[src/rtl/mem_pkg.sv]
// ----------------------------------------------------------------------------
// mem_pkg
// Shared definitions for the data-memory side of the pipeline:
//   - fun3 encodings for loads and stores (F3_B, F3_H, F3_W, F3_BU, F3_HU)
//   - default byte-address and data widths (AW_DEF, DW_DEF)
//   - store-entry record {fun3, addr, data} at the default widths
//   - access_size(): fun3 -> number of bytes touched
//   - is_store_fun3(): true for the three store encodings
// ----------------------------------------------------------------------------
package mem_pkg;

    localparam int AW_DEF = 8;
    localparam int DW_DEF = 32;

    typedef enum logic [2:0] {
        F3_B  = 3'b000,
        F3_H  = 3'b001,
        F3_W  = 3'b010,
        F3_BU = 3'b100,
        F3_HU = 3'b101
    } fun3_e;

    typedef struct packed {
        logic [2:0]        fun3;
        logic [AW_DEF-1:0] addr;
        logic [DW_DEF-1:0] data;
    } st_entry_t;

    // Bytes touched by an access. Unknown encodings are treated as a full
    // word so that an odd load can only ever over-report a conflict.
    function automatic logic [2:0] access_size(input logic [2:0] fun3);
        logic [2:0] size;
        case (fun3)
            F3_B, F3_BU: size = 3'd1;
            F3_H, F3_HU: size = 3'd2;
            default:     size = 3'd4;
        endcase
        return size;
    endfunction

    function automatic logic is_store_fun3(input logic [2:0] fun3);
        return (fun3 == F3_B) || (fun3 == F3_H) || (fun3 == F3_W);
    endfunction

endpackage

[src/rtl/range_overlap.sv]
// ----------------------------------------------------------------------------
// range_overlap
// Combinational test for whether two byte ranges intersect. Each range is
// [addr, addr+size-1] taken modulo 2^AW, so a range may wrap past the top of
// the address space.
// Ports:
//   a_addr_i / a_size_i : first range start and byte count (1..4)
//   b_addr_i / b_size_i : second range start and byte count (1..4)
//   overlap_o           : 1 when the ranges share at least one byte
// ----------------------------------------------------------------------------
module range_overlap #(
    parameter int AW = 8
) (
    input  logic [AW-1:0] a_addr_i,
    input  logic [2:0]    a_size_i,
    input  logic [AW-1:0] b_addr_i,
    input  logic [2:0]    b_size_i,
    output logic          overlap_o
);

    // Two ranges intersect exactly when one start lies inside the other
    // range. Measuring the modular distance between the starts handles the
    // wrap case with no special-casing.
    logic [AW-1:0] b_from_a;
    logic [AW-1:0] a_from_b;

    assign b_from_a  = b_addr_i - a_addr_i;
    assign a_from_b  = a_addr_i - b_addr_i;
    assign overlap_o = (b_from_a < AW'(a_size_i)) || (a_from_b < AW'(b_size_i));

endmodule

[src/rtl/store_buffer.sv]
// ----------------------------------------------------------------------------
// store_buffer
// Posted-write buffer between the MEM-stage pipeline register and the data
// memory. Stores queue in a circular FIFO and retire on cycles when no load
// uses the memory port. A load that overlaps any queued store is stalled
// until those stores have drained, so no byte forwarding is needed.
// Ports:
//   clk, rst                       clock, asynchronous active-high reset
//   st_valid/st_fun3/st_addr/
//   st_data, st_ready              store handshake from the pipeline
//   ld_valid/ld_fun3/ld_addr,
//   ld_stall                       load request and stall back to pipeline
//   empty                          no stores queued
//   mem_read/mem_write/mem_fun3/
//   mem_addr/mem_wdata             data-memory port
// ----------------------------------------------------------------------------
module store_buffer
    import mem_pkg::*;
#(
    parameter int DEPTH = 4,
    parameter int AW    = AW_DEF,
    parameter int DW    = DW_DEF
) (
    input  logic          clk,
    input  logic          rst,
    input  logic          st_valid,
    input  logic [2:0]    st_fun3,
    input  logic [AW-1:0] st_addr,
    input  logic [DW-1:0] st_data,
    output logic          st_ready,
    input  logic          ld_valid,
    input  logic [2:0]    ld_fun3,
    input  logic [AW-1:0] ld_addr,
    output logic          ld_stall,
    output logic          empty,
    output logic          mem_read,
    output logic          mem_write,
    output logic [2:0]    mem_fun3,
    output logic [AW-1:0] mem_addr,
    output logic [DW-1:0] mem_wdata
);

    localparam int PW = $clog2(DEPTH);
    localparam int CW = PW + 1;

    typedef struct packed {
        logic [2:0]    fun3;
        logic [AW-1:0] addr;
        logic [DW-1:0] data;
    } entry_t;

    entry_t        entry_q [DEPTH];
    logic [PW-1:0] head_q, head_d;
    logic [PW-1:0] tail_q, tail_d;
    logic [CW-1:0] count_q, count_d;

    logic             enq;
    logic             drain;
    logic             do_read;
    logic             conflict;
    logic [DEPTH-1:0] hit;
    logic [DEPTH-1:0] live;
    logic [2:0]       ld_size;
    entry_t           head_e;

    assign ld_size = access_size(ld_fun3);
    assign head_e  = entry_q[head_q];

    // Per-entry overlap check; an entry only counts while it is queued.
    generate
        for (genvar gi = 0; gi < DEPTH; gi++) begin : g_entry
            logic [PW-1:0] offset;
            logic [2:0]    ent_size;

            // Slot age relative to head decides whether the slot holds a
            // live store.
            assign offset   = PW'(gi) - head_q;
            assign live[gi] = ({1'b0, offset} < count_q);
            assign ent_size = access_size(entry_q[gi].fun3);

            range_overlap #(
                .AW(AW)
            ) u_overlap (
                .a_addr_i (entry_q[gi].addr),
                .a_size_i (ent_size),
                .b_addr_i (ld_addr),
                .b_size_i (ld_size),
                .overlap_o(hit[gi])
            );
        end
    endgenerate

    assign conflict = ld_valid && (|(hit & live));

    assign st_ready = (count_q != CW'(DEPTH));
    assign empty    = (count_q == '0);

    // Illegal store encodings still complete the handshake but are dropped.
    assign enq = st_valid && st_ready && is_store_fun3(st_fun3);

    // Loads win the port; a drain happens whenever the port is otherwise
    // free. Reset forces the idle port so nothing leaks out while it is held.
    assign do_read = !rst && ld_valid && !conflict;
    assign drain   = !rst && !do_read && !empty;
    assign ld_stall = !rst && conflict;

    always_comb begin
        mem_read  = 1'b0;
        mem_write = 1'b0;
        mem_fun3  = 3'b000;
        mem_addr  = '0;
        mem_wdata = '0;
        if (do_read) begin
            mem_read = 1'b1;
            mem_fun3 = ld_fun3;
            mem_addr = ld_addr;
        end else if (drain) begin
            mem_write = 1'b1;
            mem_fun3  = head_e.fun3;
            mem_addr  = head_e.addr;
            mem_wdata = head_e.data;
        end
    end

    always_comb begin
        head_d  = head_q + PW'(drain);
        tail_d  = tail_q + PW'(enq);
        count_d = count_q + CW'(enq) - CW'(drain);
    end

    always_ff @(posedge clk or posedge rst) begin
        if (rst) begin
            head_q  <= '0;
            tail_q  <= '0;
            count_q <= '0;
        end else begin
            head_q  <= head_d;
            tail_q  <= tail_d;
            count_q <= count_d;
        end
    end

    // Entry payload needs no reset: slots outside [head, head+count) are
    // ignored by both the conflict check and the drain.
    always_ff @(posedge clk) begin
        if (enq) begin
            entry_q[tail_q] <= '{fun3: st_fun3, addr: st_addr, data: st_data};
        end
    end

endmodule

[config.mk]
export PLATFORM = asap7
export DESIGN_NAME = store_buffer
export DESIGN_NICKNAME = d
export VERILOG_FILES = /design/src/rtl/mem_pkg.sv /design/src/rtl/range_overlap.sv /design/src/rtl/store_buffer.sv
export SDC_FILE = /design/constraint.sdc
export NUM_CORES = 1
export LEC_CHECK = 0
export ABC_AREA = 0
export CAP_MARGIN = 20
export CORE_ASPECT_RATIO = 1.75
export CORE_MARGIN = 1.5
export CORE_UTILIZATION = 32
export CORNER = TC
export DETAILED_ROUTE_END_ITERATION = 10
export DONT_BUFFER_PORTS = 1
export PLACE_DENSITY_LB_ADDON = 0.05
export SYNTH_ARGS = -nofsm -noshare
export SYNTH_HDL_FRONTEND = slang
export SYNTH_HIERARCHICAL = 1
export SYNTH_MINIMUM_KEEP_SIZE = 0
export SYNTH_SLANG_ARGS = --single-unit
[constraint.sdc]
# times in ps, capacitances in fF
create_clock -name clk -period 853 [get_ports clk]
set_input_delay 170.6 -clock clk [delete_from_list [all_inputs] [get_ports clk]]
set_output_delay 170.6 -clock clk [all_outputs]
set_load 3 [all_outputs]
==> results of run 1 <==
## through the flow
stage / hold slack, ps / util (%) / setup slack (ps) / power (mW) / area, µm²
5_1_grt: 57.4 / 34.2 / 7.35 / 2.01 / 173
2_1_floorplan: 52.1 / - / 114 / 1.53 / 163
4_1_cts: 54.3 / 34.2 / 32.1 / 1.95 / 173
3_5_place_dp: 54.1 / 32.5 / 62.4 / 1.64 / 164
6_report: 54.1 / 34.2 / 32.3 / 1.93 / 173
3_3_place_gp: 54.2 / 32.5 / 64.5 / 1.64 / 164
## power by group
group | switching (mW) | total, mW | internal (mW)
Sequential | 0.111 | 0.603 | 0.492
Combinational | 0.483 | 1.02 | 0.537
Clock | 0.109 | 0.305 | 0.195
Total | 0.704 | 1.93 | 1.22
## worst max-delay path: stages (launching register included)
cell and delay [ps]:
DFFHQNx1_ASAP7_75t_R 64, INVx1_ASAP7_75t_R 34, INVx3_ASAP7_75t_R 18, OR2x2_ASAP7_75t_R 28
FAx1_ASAP7_75t_R 20, INVx1_ASAP7_75t_R 20, MAJx2_ASAP7_75t_R 32, AO22x1_ASAP7_75t_R 26
AND2x2_ASAP7_75t_R 20, XNOR2x2_ASAP7_75t_R 27, AND5x1_ASAP7_75t_R 40, AO32x2_ASAP7_75t_R 31
OA31x2_ASAP7_75t_R 31, AO211x2_ASAP7_75t_R 27, OR3x2_ASAP7_75t_R 22, AND2x4_ASAP7_75t_R 50
OA21x2_ASAP7_75t_R 47
## final timing paths
kind                                             to
max                                    mem_wdata[2]
min                        entry_q[1][42]$_DFFE_PP_
max reg2reg                    count_q[2]$_DFF_PP0_
min reg2reg                entry_q[1][42]$_DFFE_PP_
max in group asynchronous      count_q[0]$_DFF_PP0_
min in group asynchronous       head_q[0]$_DFF_PP0_
## logic make-up after synthesis
group / count (synthesis) / share of synthesized area, %
flops: 179 / 32.4
fa+ha+maj: 41 / 3.71
simple gates: 382 / 21.4
xor+xnor: 84 / 8.47
buf+inv: 228 / 8.20
other cells: 1 / 0.0269
compound gates: 407 / 25.8
## registers in the layout (all words and copies together) (netlist names)
register / flops
entry_q: 172
head_q: 2
count_q: 3
tail_q: 2
## final cells by class
type | count | area, µm²
Sequential cell | 179 | 52.8
Tie cell | 7 | 0.306
Multi-Input combinational cell | 914 | 96.6
Clock inverter | 5 | 0.714
Inverter | 157 | 7.33
Tap cell | 220 | 6.42
Fill cell | 2473 | 333
Clock buffer | 27 | 7.71
Timing Repair Buffer | 6 | 0.816
## synthesized netlist by cell type (10+ instances only)
cell type | number | area share [%]
AND2x2_ASAP7_75t_R | 40 | 2.1
AND2x4_ASAP7_75t_R | 10 | 0.90
AND3x1_ASAP7_75t_R | 11 | 0.59
AO21x1_ASAP7_75t_R | 211 | 11
AO221x1_ASAP7_75t_R | 13 | 1.2
AO32x1_ASAP7_75t_R | 15 | 1.1
BUFx2_ASAP7_75t_R | 58 | 2.6
DFFHQNx1_ASAP7_75t_R | 172 | 31
INVx1_ASAP7_75t_R | 129 | 3.5
INVx2_ASAP7_75t_R | 24 | 0.86
MAJx2_ASAP7_75t_R | 32 | 2.6
NAND2x1_ASAP7_75t_R | 89 | 4.8
NOR2x1_ASAP7_75t_R | 195 | 10
OA211x2_ASAP7_75t_R | 93 | 6.7
OA21x2_ASAP7_75t_R | 42 | 2.6
OAI21x1_ASAP7_75t_R | 11 | 0.79
OR2x2_ASAP7_75t_R | 14 | 0.75
XNOR2x1_ASAP7_75t_R | 22 | 2.4
XNOR2x2_ASAP7_75t_R | 58 | 5.7
## routing by layer
metal,vias to the layer above,routed length (µm),part of all wire [%]
M5,0,107,2.6
M6,0,0,0
M2,5986,1470,35
M1,4259,-,-
M4,64,258,6.2
M3,360,2350,56
M7,-,0,0
==> results by group, run 1 <==
Status
  – Run status: finished clean

Floorplan
  – Die outline area: 658 µm²
  – Die boundary height: 32.8 µm
  – Placement Rows: 110
  – Area of the placeable core: 505 µm²
  – Initial core utilization: 32.2%
  – I/O pins: 106
  – Die X: 20.0 µm

Placed design
  – Hpwl dp: 2.96 mm
  – Count of input and output buffers: 0
  – Cell count after placement: 1,483
  – Weighted congestion at the end of routability-driven global placement: 0.571

Route
  – Initial DRC Count: 244
  – DRC violation count after routing: 0
  – Total via count after detailed routing: 10,669
  – Vias per std cell: 7.04
  – Pre-antenna DRT Iters: 4
  – Antenna-violating nets left: 0
  – Post-detailed-routing wire length: 4.18 mm
  – Avg WL per Cell: 2.76 µm

Clock tree
  – Post-CTS setup-driven buffer insertion count: 0
  – Max Root-Sink Buffers: 2
  – # H-tree levels: 4
  – Number of sinks handled by clock tree synthesis: 179
  – CTS tree: done
  – CTS resizes: 0
  – Clock insertion delay at the later pin of the skew report: 81 ps
  – Root buffer cell: BUFx8_ASAP7_75t_R
  – Number of hold-repair buffers added at the cts stage: 0
  – Clock slew seen by the registers of the worst setup and hold paths: 14 ps
  – CTS Buf Count: 17

Timing
  – Final setup violation count: 0
  – Final worst-path cycle share: 96.2%
  – Setup total negative slack: 0 ps
  – Final number of max-transition violations: 0
  – Period minus WS final: 821 ps
  – Final Hold Vio Count: 0
  – Highest achievable clock rate: 1220 MHz
  – Skew final: 7.77 ps
  – Remaining max-slew budget at the tightest pin: 0.466%
  – RSZ-0062 raised after global routing: false
  – Transition at the pin with the smallest max-transition slack: 319 ps

Critical path
  – Worst r2r path cells: 20
  – Worst R2R Start: entry_q[1][32]$_DFFE_PP_
  – Register-to-Register Setup Slack: 224 ps
  – Start point of the critical path: entry_q[1][32]$_DFFE_PP_
  – Top fanout value on the critical path: 46
  – Data arrival time of the critical path: 650 ps
  – Kind of launch point of the worst setup path: flip-flop
  – Critical Path Sink Type: output pin
  – Critical path class: reg2out
  – CP Data Required Time: 682 ps

Global routing
  – Global routing usage summed across all routing layers: 7.63%
  – Maximum number of pins on one net before global-route repair: 126
  – Vias in the first global route: 9,914
  – Leftover overflow at the end of global routing: 0
  – M2 Usage GRT: 14.0%
  – Global-route wire length before repair: 6.04 mm
  – GRT M3 Usage: 18.2%
  – Layer carrying the most global-route usage: M3
  – M4 GRT Util: 2.52%

Min path
  – Number of cells on the worst hold path: 1
  – Min-delay src: entry_q[1][42]$_DFFE_PP_
  – Type of the worst min-delay path: reg2reg

Final layout
  – Number of diodes added for antenna fixing: 0
  – Most frequent cells in the layout: AO21x1_ASAP7_75t_R (211), NOR2x1_ASAP7_75t_R (195), DFFHQNx1_ASAP7_75t_R (172)
  – Relative area change from synthesis to final layout: 6.09%
  – Final instance count without filler cells: 1,515
  – Share of post-route cells with drive strength above 1: 29.4%
  – Leading cell type in the layout, fill and taps excluded: AO21x1_ASAP7_75t_R
  – Total Nets Final: 1,349

Yosys
  – Post-synthesis register bit count: 179
  – Most used flip-flop cell after synthesis: DFFHQNx1_ASAP7_75t_R
  – Sequential area share after synthesis: 32.4%
  – Synth Area per Inst: 0.123 µm²
  – Synthesis Warnings: 36
  – Total standard cell area after synthesis: 163 µm²
  – Count of mapped cells out of synthesis: 1,322
  – Ys async rst share: 3.91%
  – Netlist cell types: 42

Job
  – Max-cap violations: 0

Pwr
  – Maximum VDD drop: 3130 µV
  – Static Leakage: 132 nW
  – Pwr/cell area: 11,200 mW/mm²
Power figures use the tool's default switching activity.
==> run 2: changes to the inputs <==
--- a/config.mk
+++ b/config.mk
@@ -14,6 +14,7 @@
 export DETAILED_ROUTE_END_ITERATION = 10
 export DONT_BUFFER_PORTS = 1
 export PLACE_DENSITY_LB_ADDON = 0.05
+export REMOVE_ABC_BUFFERS = 1
 export SYNTH_ARGS = -nofsm -noshare
 export SYNTH_HDL_FRONTEND = slang
 export SYNTH_HIERARCHICAL = 1
==> run 2 against run 1 <==
Compared with the run above: wire length is 5.1% lower; sequential share of layout area hardly changed; via count is 1.6% lower; utilization hardly changed; sequential power hardly changed; flip-flop and latch count stayed put; clock skew is 0.22 ps higher; register-to-register slack worse by 3 ps; global-route usage is 0.38 points lower; non-clock buffer count stayed put; setup slack hardly changed; critical endpoint is now mem_addr[2]; highest routed layer unchanged.
==> results by group, run 2 (synthesis gave the netlist of run 1 again) <==
Final layout
  – Total Nets Final: 1,349
  – Registers with the most flip-flops: entry_q: 172 flops, count_q: 3 flops
  – Relative area change from synthesis to final layout: 6.19%
  – Leading cell type in the layout, fill and taps excluded: AO21x1_ASAP7_75t_R
  – Register containing the most flip-flops in the final layout: entry_q
  – Share of post-route cells with drive strength above 1: 29.4%
  – Fin area: 173 µm²
  – Flip-flop count of the largest register after layout: 172
  – Fillers: 2,538
  – Most frequent cells in the layout: AO21x1_ASAP7_75t_R (211), NOR2x1_ASAP7_75t_R (195), DFFHQNx1_ASAP7_75t_R (172)
  – Number of diodes added for antenna fixing: 0

Timing
  – Final Hold Vio Count: 0
  – Period minus WS final: 821 ps
  – Final number of max-transition violations: 0
  – Highest achievable clock rate: 1220 MHz
  – Setup total negative slack: 0 ps
  – Skew final: 8.00 ps
  – RSZ-0062 raised after global routing: false
  – Transition at the pin with the smallest max-transition slack: 260 ps
  – Remaining max-slew budget at the tightest pin: 18.7%
  – Final worst-path cycle share: 96.2%
  – Final setup violation count: 0

Global routing
  – Maximum number of pins on one net before global-route repair: 86
  – Leftover overflow at the end of global routing: 0
  – Vias in the first global route: 10,085
  – Layer carrying the most global-route usage: M3
  – Global-route wire length before repair: 5.83 mm
  – Global routing usage summed across all routing layers: 7.26%
  – GRT M3 Usage: 16.6%
  – M4 GRT Util: 2.93%
  – M2 Usage GRT: 13.4%

Clock tree
  – Root buffer cell: BUFx8_ASAP7_75t_R
  – Number of hold-repair buffers added at the cts stage: 0
  – Clock insertion delay at the later pin of the skew report: 83 ps
  – CTS tree: done
  – Max Root-Sink Buffers: 2
  – CTS resizes: 0
  – # H-tree levels: 4
  – Clock slew seen by the registers of the worst setup and hold paths: 18 ps
  – Post-CTS setup-driven buffer insertion count: 0
  – Number of sinks handled by clock tree synthesis: 179
  – CTS Buf Count: 17

Route
  – Antenna-violating nets left: 0
  – Post-detailed-routing wire length: 3.97 mm
  – Total via count after detailed routing: 10,495
  – Initial DRC Count: 249
  – Vias per std cell: 6.93
  – Avg WL per Cell: 2.62 µm
  – Pre-antenna DRT Iters: 4
  – DRC violation count after routing: 0

Job
  – Max-cap violations: 0

Critical path
  – Delay contributed by the slowest stage of the critical path: 64 ps
  – Kind of launch point of the worst setup path: flip-flop
  – Data arrival time of the critical path: 650 ps
  – Critical Path Sink Type: output pin
  – Cell breakdown of the critical path: INVx1, INVx3, OR2x2, FAx1, INVx1, MAJx2, AO22x1, AND2x2, XNOR2x2, AND5x1, AO32x2, OA31x2, AO211x2, OR3x2, AND2x4, AO32x1
  – Top fanout value on the critical path: 46
  – Critical path class: reg2out
  – Critical path's most frequent cell: INVx1_ASAP7_75t_R
  – CP Data Required Time: 682 ps
  – Cell at the slowest stage of the critical path: DFFHQNx1_ASAP7_75t_R

Pwr
  – Pwr/cell area: 11,100 mW/mm²
  – Maximum VDD drop: 2430 µV
  – Static Leakage: 131 nW

Placed design
  – Count of input and output buffers: 0
  – Weighted congestion at the end of routability-driven global placement: 0.565
  – Area after DPL: 164 µm²
  – Hpwl dp: 2.70 mm

Floorplan
  – Placement Rows: 110
  – Initial core utilization: 32.2%
  – Die boundary height: 32.8 µm
  – Die X: 20.0 µm
  – Area of the placeable core: 505 µm²
  – I/O pins: 106
  – Die outline area: 658 µm²

Status
  – Run status: finished clean

Min path
  – Type of the worst min-delay path: reg2reg
[run 2: final timing paths]
path | slack (ps) | startpoint | cells past startpoint | to
worst max-delay path | 32 | entry_q[1][32]$_DFFE_PP_ | 16 | mem_addr[2]
min in group asynchronous | 90 | rst | 1 | count_q[0]$_DFF_PP0_
worst max register to register | 221 | entry_q[1][32]$_DFFE_PP_ | 20 | count_q[2]$_DFF_PP0_
worst min register to register | 55 | entry_q[3][42]$_DFFE_PP_ | 1 | entry_q[3][42]$_DFFE_PP_
max in group asynchronous | 735 | rst | 1 | head_q[0]$_DFF_PP0_
worst min-delay path | 55 | entry_q[3][42]$_DFFE_PP_ | 1 | entry_q[3][42]$_DFFE_PP_
[run 2: cell type report]
cell class | instances | area, µm² | area share (%)
Multi-Input combinational cell | 914 | 96.6 | 55.9
Sequential cell | 179 | 52.8 | 30.6
Timing Repair Buffer | 6 | 0.700 | 0.405
Tie cell | 7 | 0.306 | 0.177
Clock buffer | 25 | 7.29 | 4.22
Tap cell | 220 | 6.42 | 3.71
Clock inverter | 7 | 1.41 | 0.818
Inverter | 157 | 7.33 | 4.24
[run 2: routing by layer]
| metal | vias to the layer above | routed length (µm) |
|---|---|---|
| M7 | - | 0 |
| M6 | 0 | 0 |
| M5 | 0 | 119 |
| M4 | 62 | 293 |
| M3 | 340 | 2140 |
| M2 | 5834 | 1420 |
| M1 | 4259 | - |
[run 2: stage by stage]
step	utilization [%]	setup WS, ps	instances	total power, mW	hold slack (ps)
floorplan	-	-232	1257	1.55	52.6
global placement	32.5	57.8	1483	1.63	54.6
detailed placement	32.5	53.1	1483	1.63	54.7
CTS	34.2	21.9	1515	1.94	55.2
global route	34.2	3.06	1515	1.99	58.0
finish	34.2	32.3	1515	1.92	55.3
[run 2: report_power, final]
part,switching [mW],internal [mW],leakage (nW)
clock,0.114,0.187,12.5
combinational,0.480,0.532,78.2
sequential,0.111,0.491,40.8
total,0.704,1.21,131
[run 2: worst max-delay path, delay by kind of cell, from the launching register on]
family                   cells  cell delay [ps]
AO/OA/AOI/OAI                5              179
AND/OR/NAND/NOR              5              167
buffers and inverters        3               68
flip-flops                   1               64
adder cells (fa/ha/maj)      2               53
XOR/XNOR                     1               25
==> run 3: changes to the inputs <==
--- a/config.mk
+++ b/config.mk
@@ -17,6 +17,4 @@
 export REMOVE_ABC_BUFFERS = 1
 export SYNTH_ARGS = -nofsm -noshare
 export SYNTH_HDL_FRONTEND = slang
-export SYNTH_HIERARCHICAL = 1
-export SYNTH_MINIMUM_KEEP_SIZE = 0
 export SYNTH_SLANG_ARGS = --single-unit
==> run 3 against run 2 <==
Compared with the run above: clock-buffer cell count is 1 higher; sequential share of layout area is 0.34 points higher; clock skew shrank 1.4 ps; sequential power rose by 7.5%; highest routed layer unchanged.
==> results by group, run 3 <==
Clock tree
  – CTS resizes: 0
  – Clock insertion delay at the later pin of the skew report: 81 ps
  – CTS Buf Count: 17
  – Number of sinks handled by clock tree synthesis: 179
  – Number of hold-repair buffers added at the cts stage: 0
  – Max Root-Sink Buffers: 2
  – CTS tree: done
  – Clock slew seen by the registers of the worst setup and hold paths: 15 ps
  – # H-tree levels: 4
  – Root buffer cell: BUFx8_ASAP7_75t_R
  – Post-CTS setup-driven buffer insertion count: 0

Final layout
  – Share of post-route cells with drive strength above 1: 27.6%
  – Final instance count without filler cells: 1,479
  – Storage cell area: 52.8 µm²
  – Most frequent cells in the layout: NOR2x1_ASAP7_75t_R (195), AO21x1_ASAP7_75t_R (195), DFFHQNx1_ASAP7_75t_R (172)
  – Total Nets Final: 1,313
  – Relative area change from synthesis to final layout: 4.05%
  – Area occupied by multi-input gates: 97.0 µm²
  – Number of diodes added for antenna fixing: 0
  – Fillers: 2,454
  – Registers with the most flip-flops: entry_q: 172 flops, count_q: 3 flops
  – Register containing the most flip-flops in the final layout: entry_q
  – Final core area utilization: 33.7%
  – Flip-flop count of the largest register after layout: 172

Timing
  – Highest achievable clock rate: 1250 MHz
  – Final setup violation count: 0
  – Final Hold Vio Count: 0
  – RSZ-0062 raised after global routing: false
  – Final number of max-transition violations: 0
  – Period minus WS final: 802 ps
  – Final worst-path cycle share: 94.0%
  – Remaining max-slew budget at the tightest pin: 33.8%
  – Skew final: 6.55 ps
  – Transition at the pin with the smallest max-transition slack: 212 ps

Route
  – Pre-antenna DRT Iters: 4
  – Total via count after detailed routing: 10,696
  – Antenna-violating nets left: 0
  – Post-detailed-routing wire length: 4.21 mm
  – DRC violation count after routing: 0
  – Initial DRC Count: 205
  – Vias per std cell: 7.23
  – Avg WL per Cell: 2.85 µm

Critical path
  – Cell breakdown of the critical path: INVx1, FAx1, MAJx2, AO21x1, MAJx2, MAJx2, XOR2x2, AO22x1, OR5x1, AND2x4, BUFx3, OA21x2
  – Family with the most delay on the worst path: adder cells
  – Critical Path Sink Type: output pin
  – Data arrival time of the critical path: 631 ps
  – Top fanout value on the critical path: 41
  – Cell at the slowest stage of the critical path: OR5x1_ASAP7_75t_R
  – Capture point of the worst reg-to-reg path: count_q[2]$_DFF_PP0_
  – Register-to-Register Setup Slack: 218 ps
  – Delay contributed by the slowest stage of the critical path: 53 ps
  – Critical path class: in2out
  – Bufs and invs on worst path: 2
  – Worst R2R Start: head_q[0]$_DFF_PP0_
  – Worst r2r path cells: 13
  – Kind of launch point of the worst setup path: input port
  – Start point of the critical path: ld_addr[1]
  – Critical path's most frequent cell: MAJx2_ASAP7_75t_R
  – CP Data Required Time: 682 ps

Global routing
  – Leftover overflow at the end of global routing: 0
  – Global-route wire length before repair: 6.05 mm
  – Vias in the first global route: 9,767
  – Maximum number of pins on one net before global-route repair: 114
  – Global routing usage summed across all routing layers: 7.64%

Floorplan
  – Initial core utilization: 32.4%
  – Area of the placeable core: 507 µm²
  – Die outline area: 664 µm²
  – Die X: 20.1 µm
  – Die boundary height: 33.0 µm
  – I/O pins: 106
  – Placement Rows: 110

Status
  – Run status: finished clean

Placed design
  – Hpwl dp: 2.88 mm
  – Count of input and output buffers: 0
  – Cell count after placement: 1,446
  – Weighted congestion at the end of routability-driven global placement: 0.565

Yosys
  – Top cell types by occurrence after synthesis: AO21x1_ASAP7_75t_R (195), NOR2x1_ASAP7_75t_R (195), DFFHQNx1_ASAP7_75t_R (172)
  – Total standard cell area after synthesis: 164 µm²
  – Ys async rst share: 3.91%
  – Synthesis Warnings: 1
  – Post-synthesis register bit count: 179
  – Post-synth top area share: 30.5%
  – Most used flip-flop cell after synthesis: DFFHQNx1_ASAP7_75t_R
  – Sequential area share after synthesis: 32.1%
  – Synth Area per Inst: 0.125 µm²
  – Biggest area consumer among synthesized cells: DFFHQNx1_ASAP7_75t_R
  – Count of mapped cells out of synthesis: 1,319
  – Netlist cell types: 46
  – Leading post-synthesis cells by cell area: DFFHQNx1_ASAP7_75t_R (31%), AO21x1_ASAP7_75t_R (10%), NOR2x1_ASAP7_75t_R (10%)

Pwr
  – Pwr/cell area: 11,100 mW/mm²
  – Static Leakage: 129 nW
  – Maximum VDD drop: 2220 µV

Min path
  – Number of cells on the worst hold path: 1
  – Hold endpoint: entry_q[3][42]$_DFFE_PP_
  – Type of the worst min-delay path: reg2reg
  – Min-delay src: entry_q[3][42]$_DFFE_PP_

Job
  – Max-cap violations: 0
## run 3: area by class of cell
type | instances | area share, %
Multi-Input combinational cell | 916 | 56.8
Sequential cell | 179 | 30.9
Clock buffer | 26 | 4.01
Tap cell | 220 | 3.75
Inverter | 112 | 2.88
Timing Repair Buffer | 13 | 1.01
Clock inverter | 6 | 0.495
Tie cell | 7 | 0.179
## run 3: per-stage QoR
stage	setup slack (ps)	instance area (µm²)	power [mW]	hold slack, ps	TNS (ps)
finish	51.3	171	1.89	54.5	0
CTS	51.2	170	1.91	54.9	0
global placement	47.8	163	1.63	54.4	0
detailed placement	55.6	163	1.62	54.5	0
floorplan	-279	155	1.54	52.6	-12714
global route	28.0	171	1.97	56.0	0
## run 3: worst max path at each step
stage | end | slack, ps | cells past startpoint
after floorplan | mem_addr[0] | -279 | 9
after global placement | mem_wdata[2] | 48 | 12
after detailed placement | mem_wdata[2] | 56 | 12
after CTS | mem_wdata[2] | 51 | 10
after global routing | mem_wdata[2] | 28 | 10
final | mem_wdata[2] | 51 | 12
## run 3: cell families (layout without fill, tap and decap cells)
kind of cell / Yosys count / after routing / share of synthesized area (%)
adder cells (fa/ha/maj): 34 / 34 / 3.12
flip-flops: 179 / 179 / 32.1
XOR/XNOR: 80 / 80 / 7.87
AND/OR/NAND/NOR: 393 / 393 / 21.4
other: 1 / 7 / 0.0266
buffers and inverters: 223 / 157 / 8.75
AO/OA/AOI/OAI: 409 / 409 / 26.7
## run 3: layer usage
metal	up-vias	wire, µm	share of wire [%]	track usage [%]
M6	0	0	0	0
M4	75	334	7.9	3.25
M3	396	2250	53	17.2
M1	4257	-	-	-
M7	-	0	0	0
M2	5968	1490	35	14.1
M5	0	139	3.3	2.31
## run 3: power breakdown
group / total (mW) / switching, mW / internal, mW
combinational: 0.963 / 0.435 / 0.528
clock: 0.283 / 0.111 / 0.172
sequential: 0.647 / 0.155 / 0.492
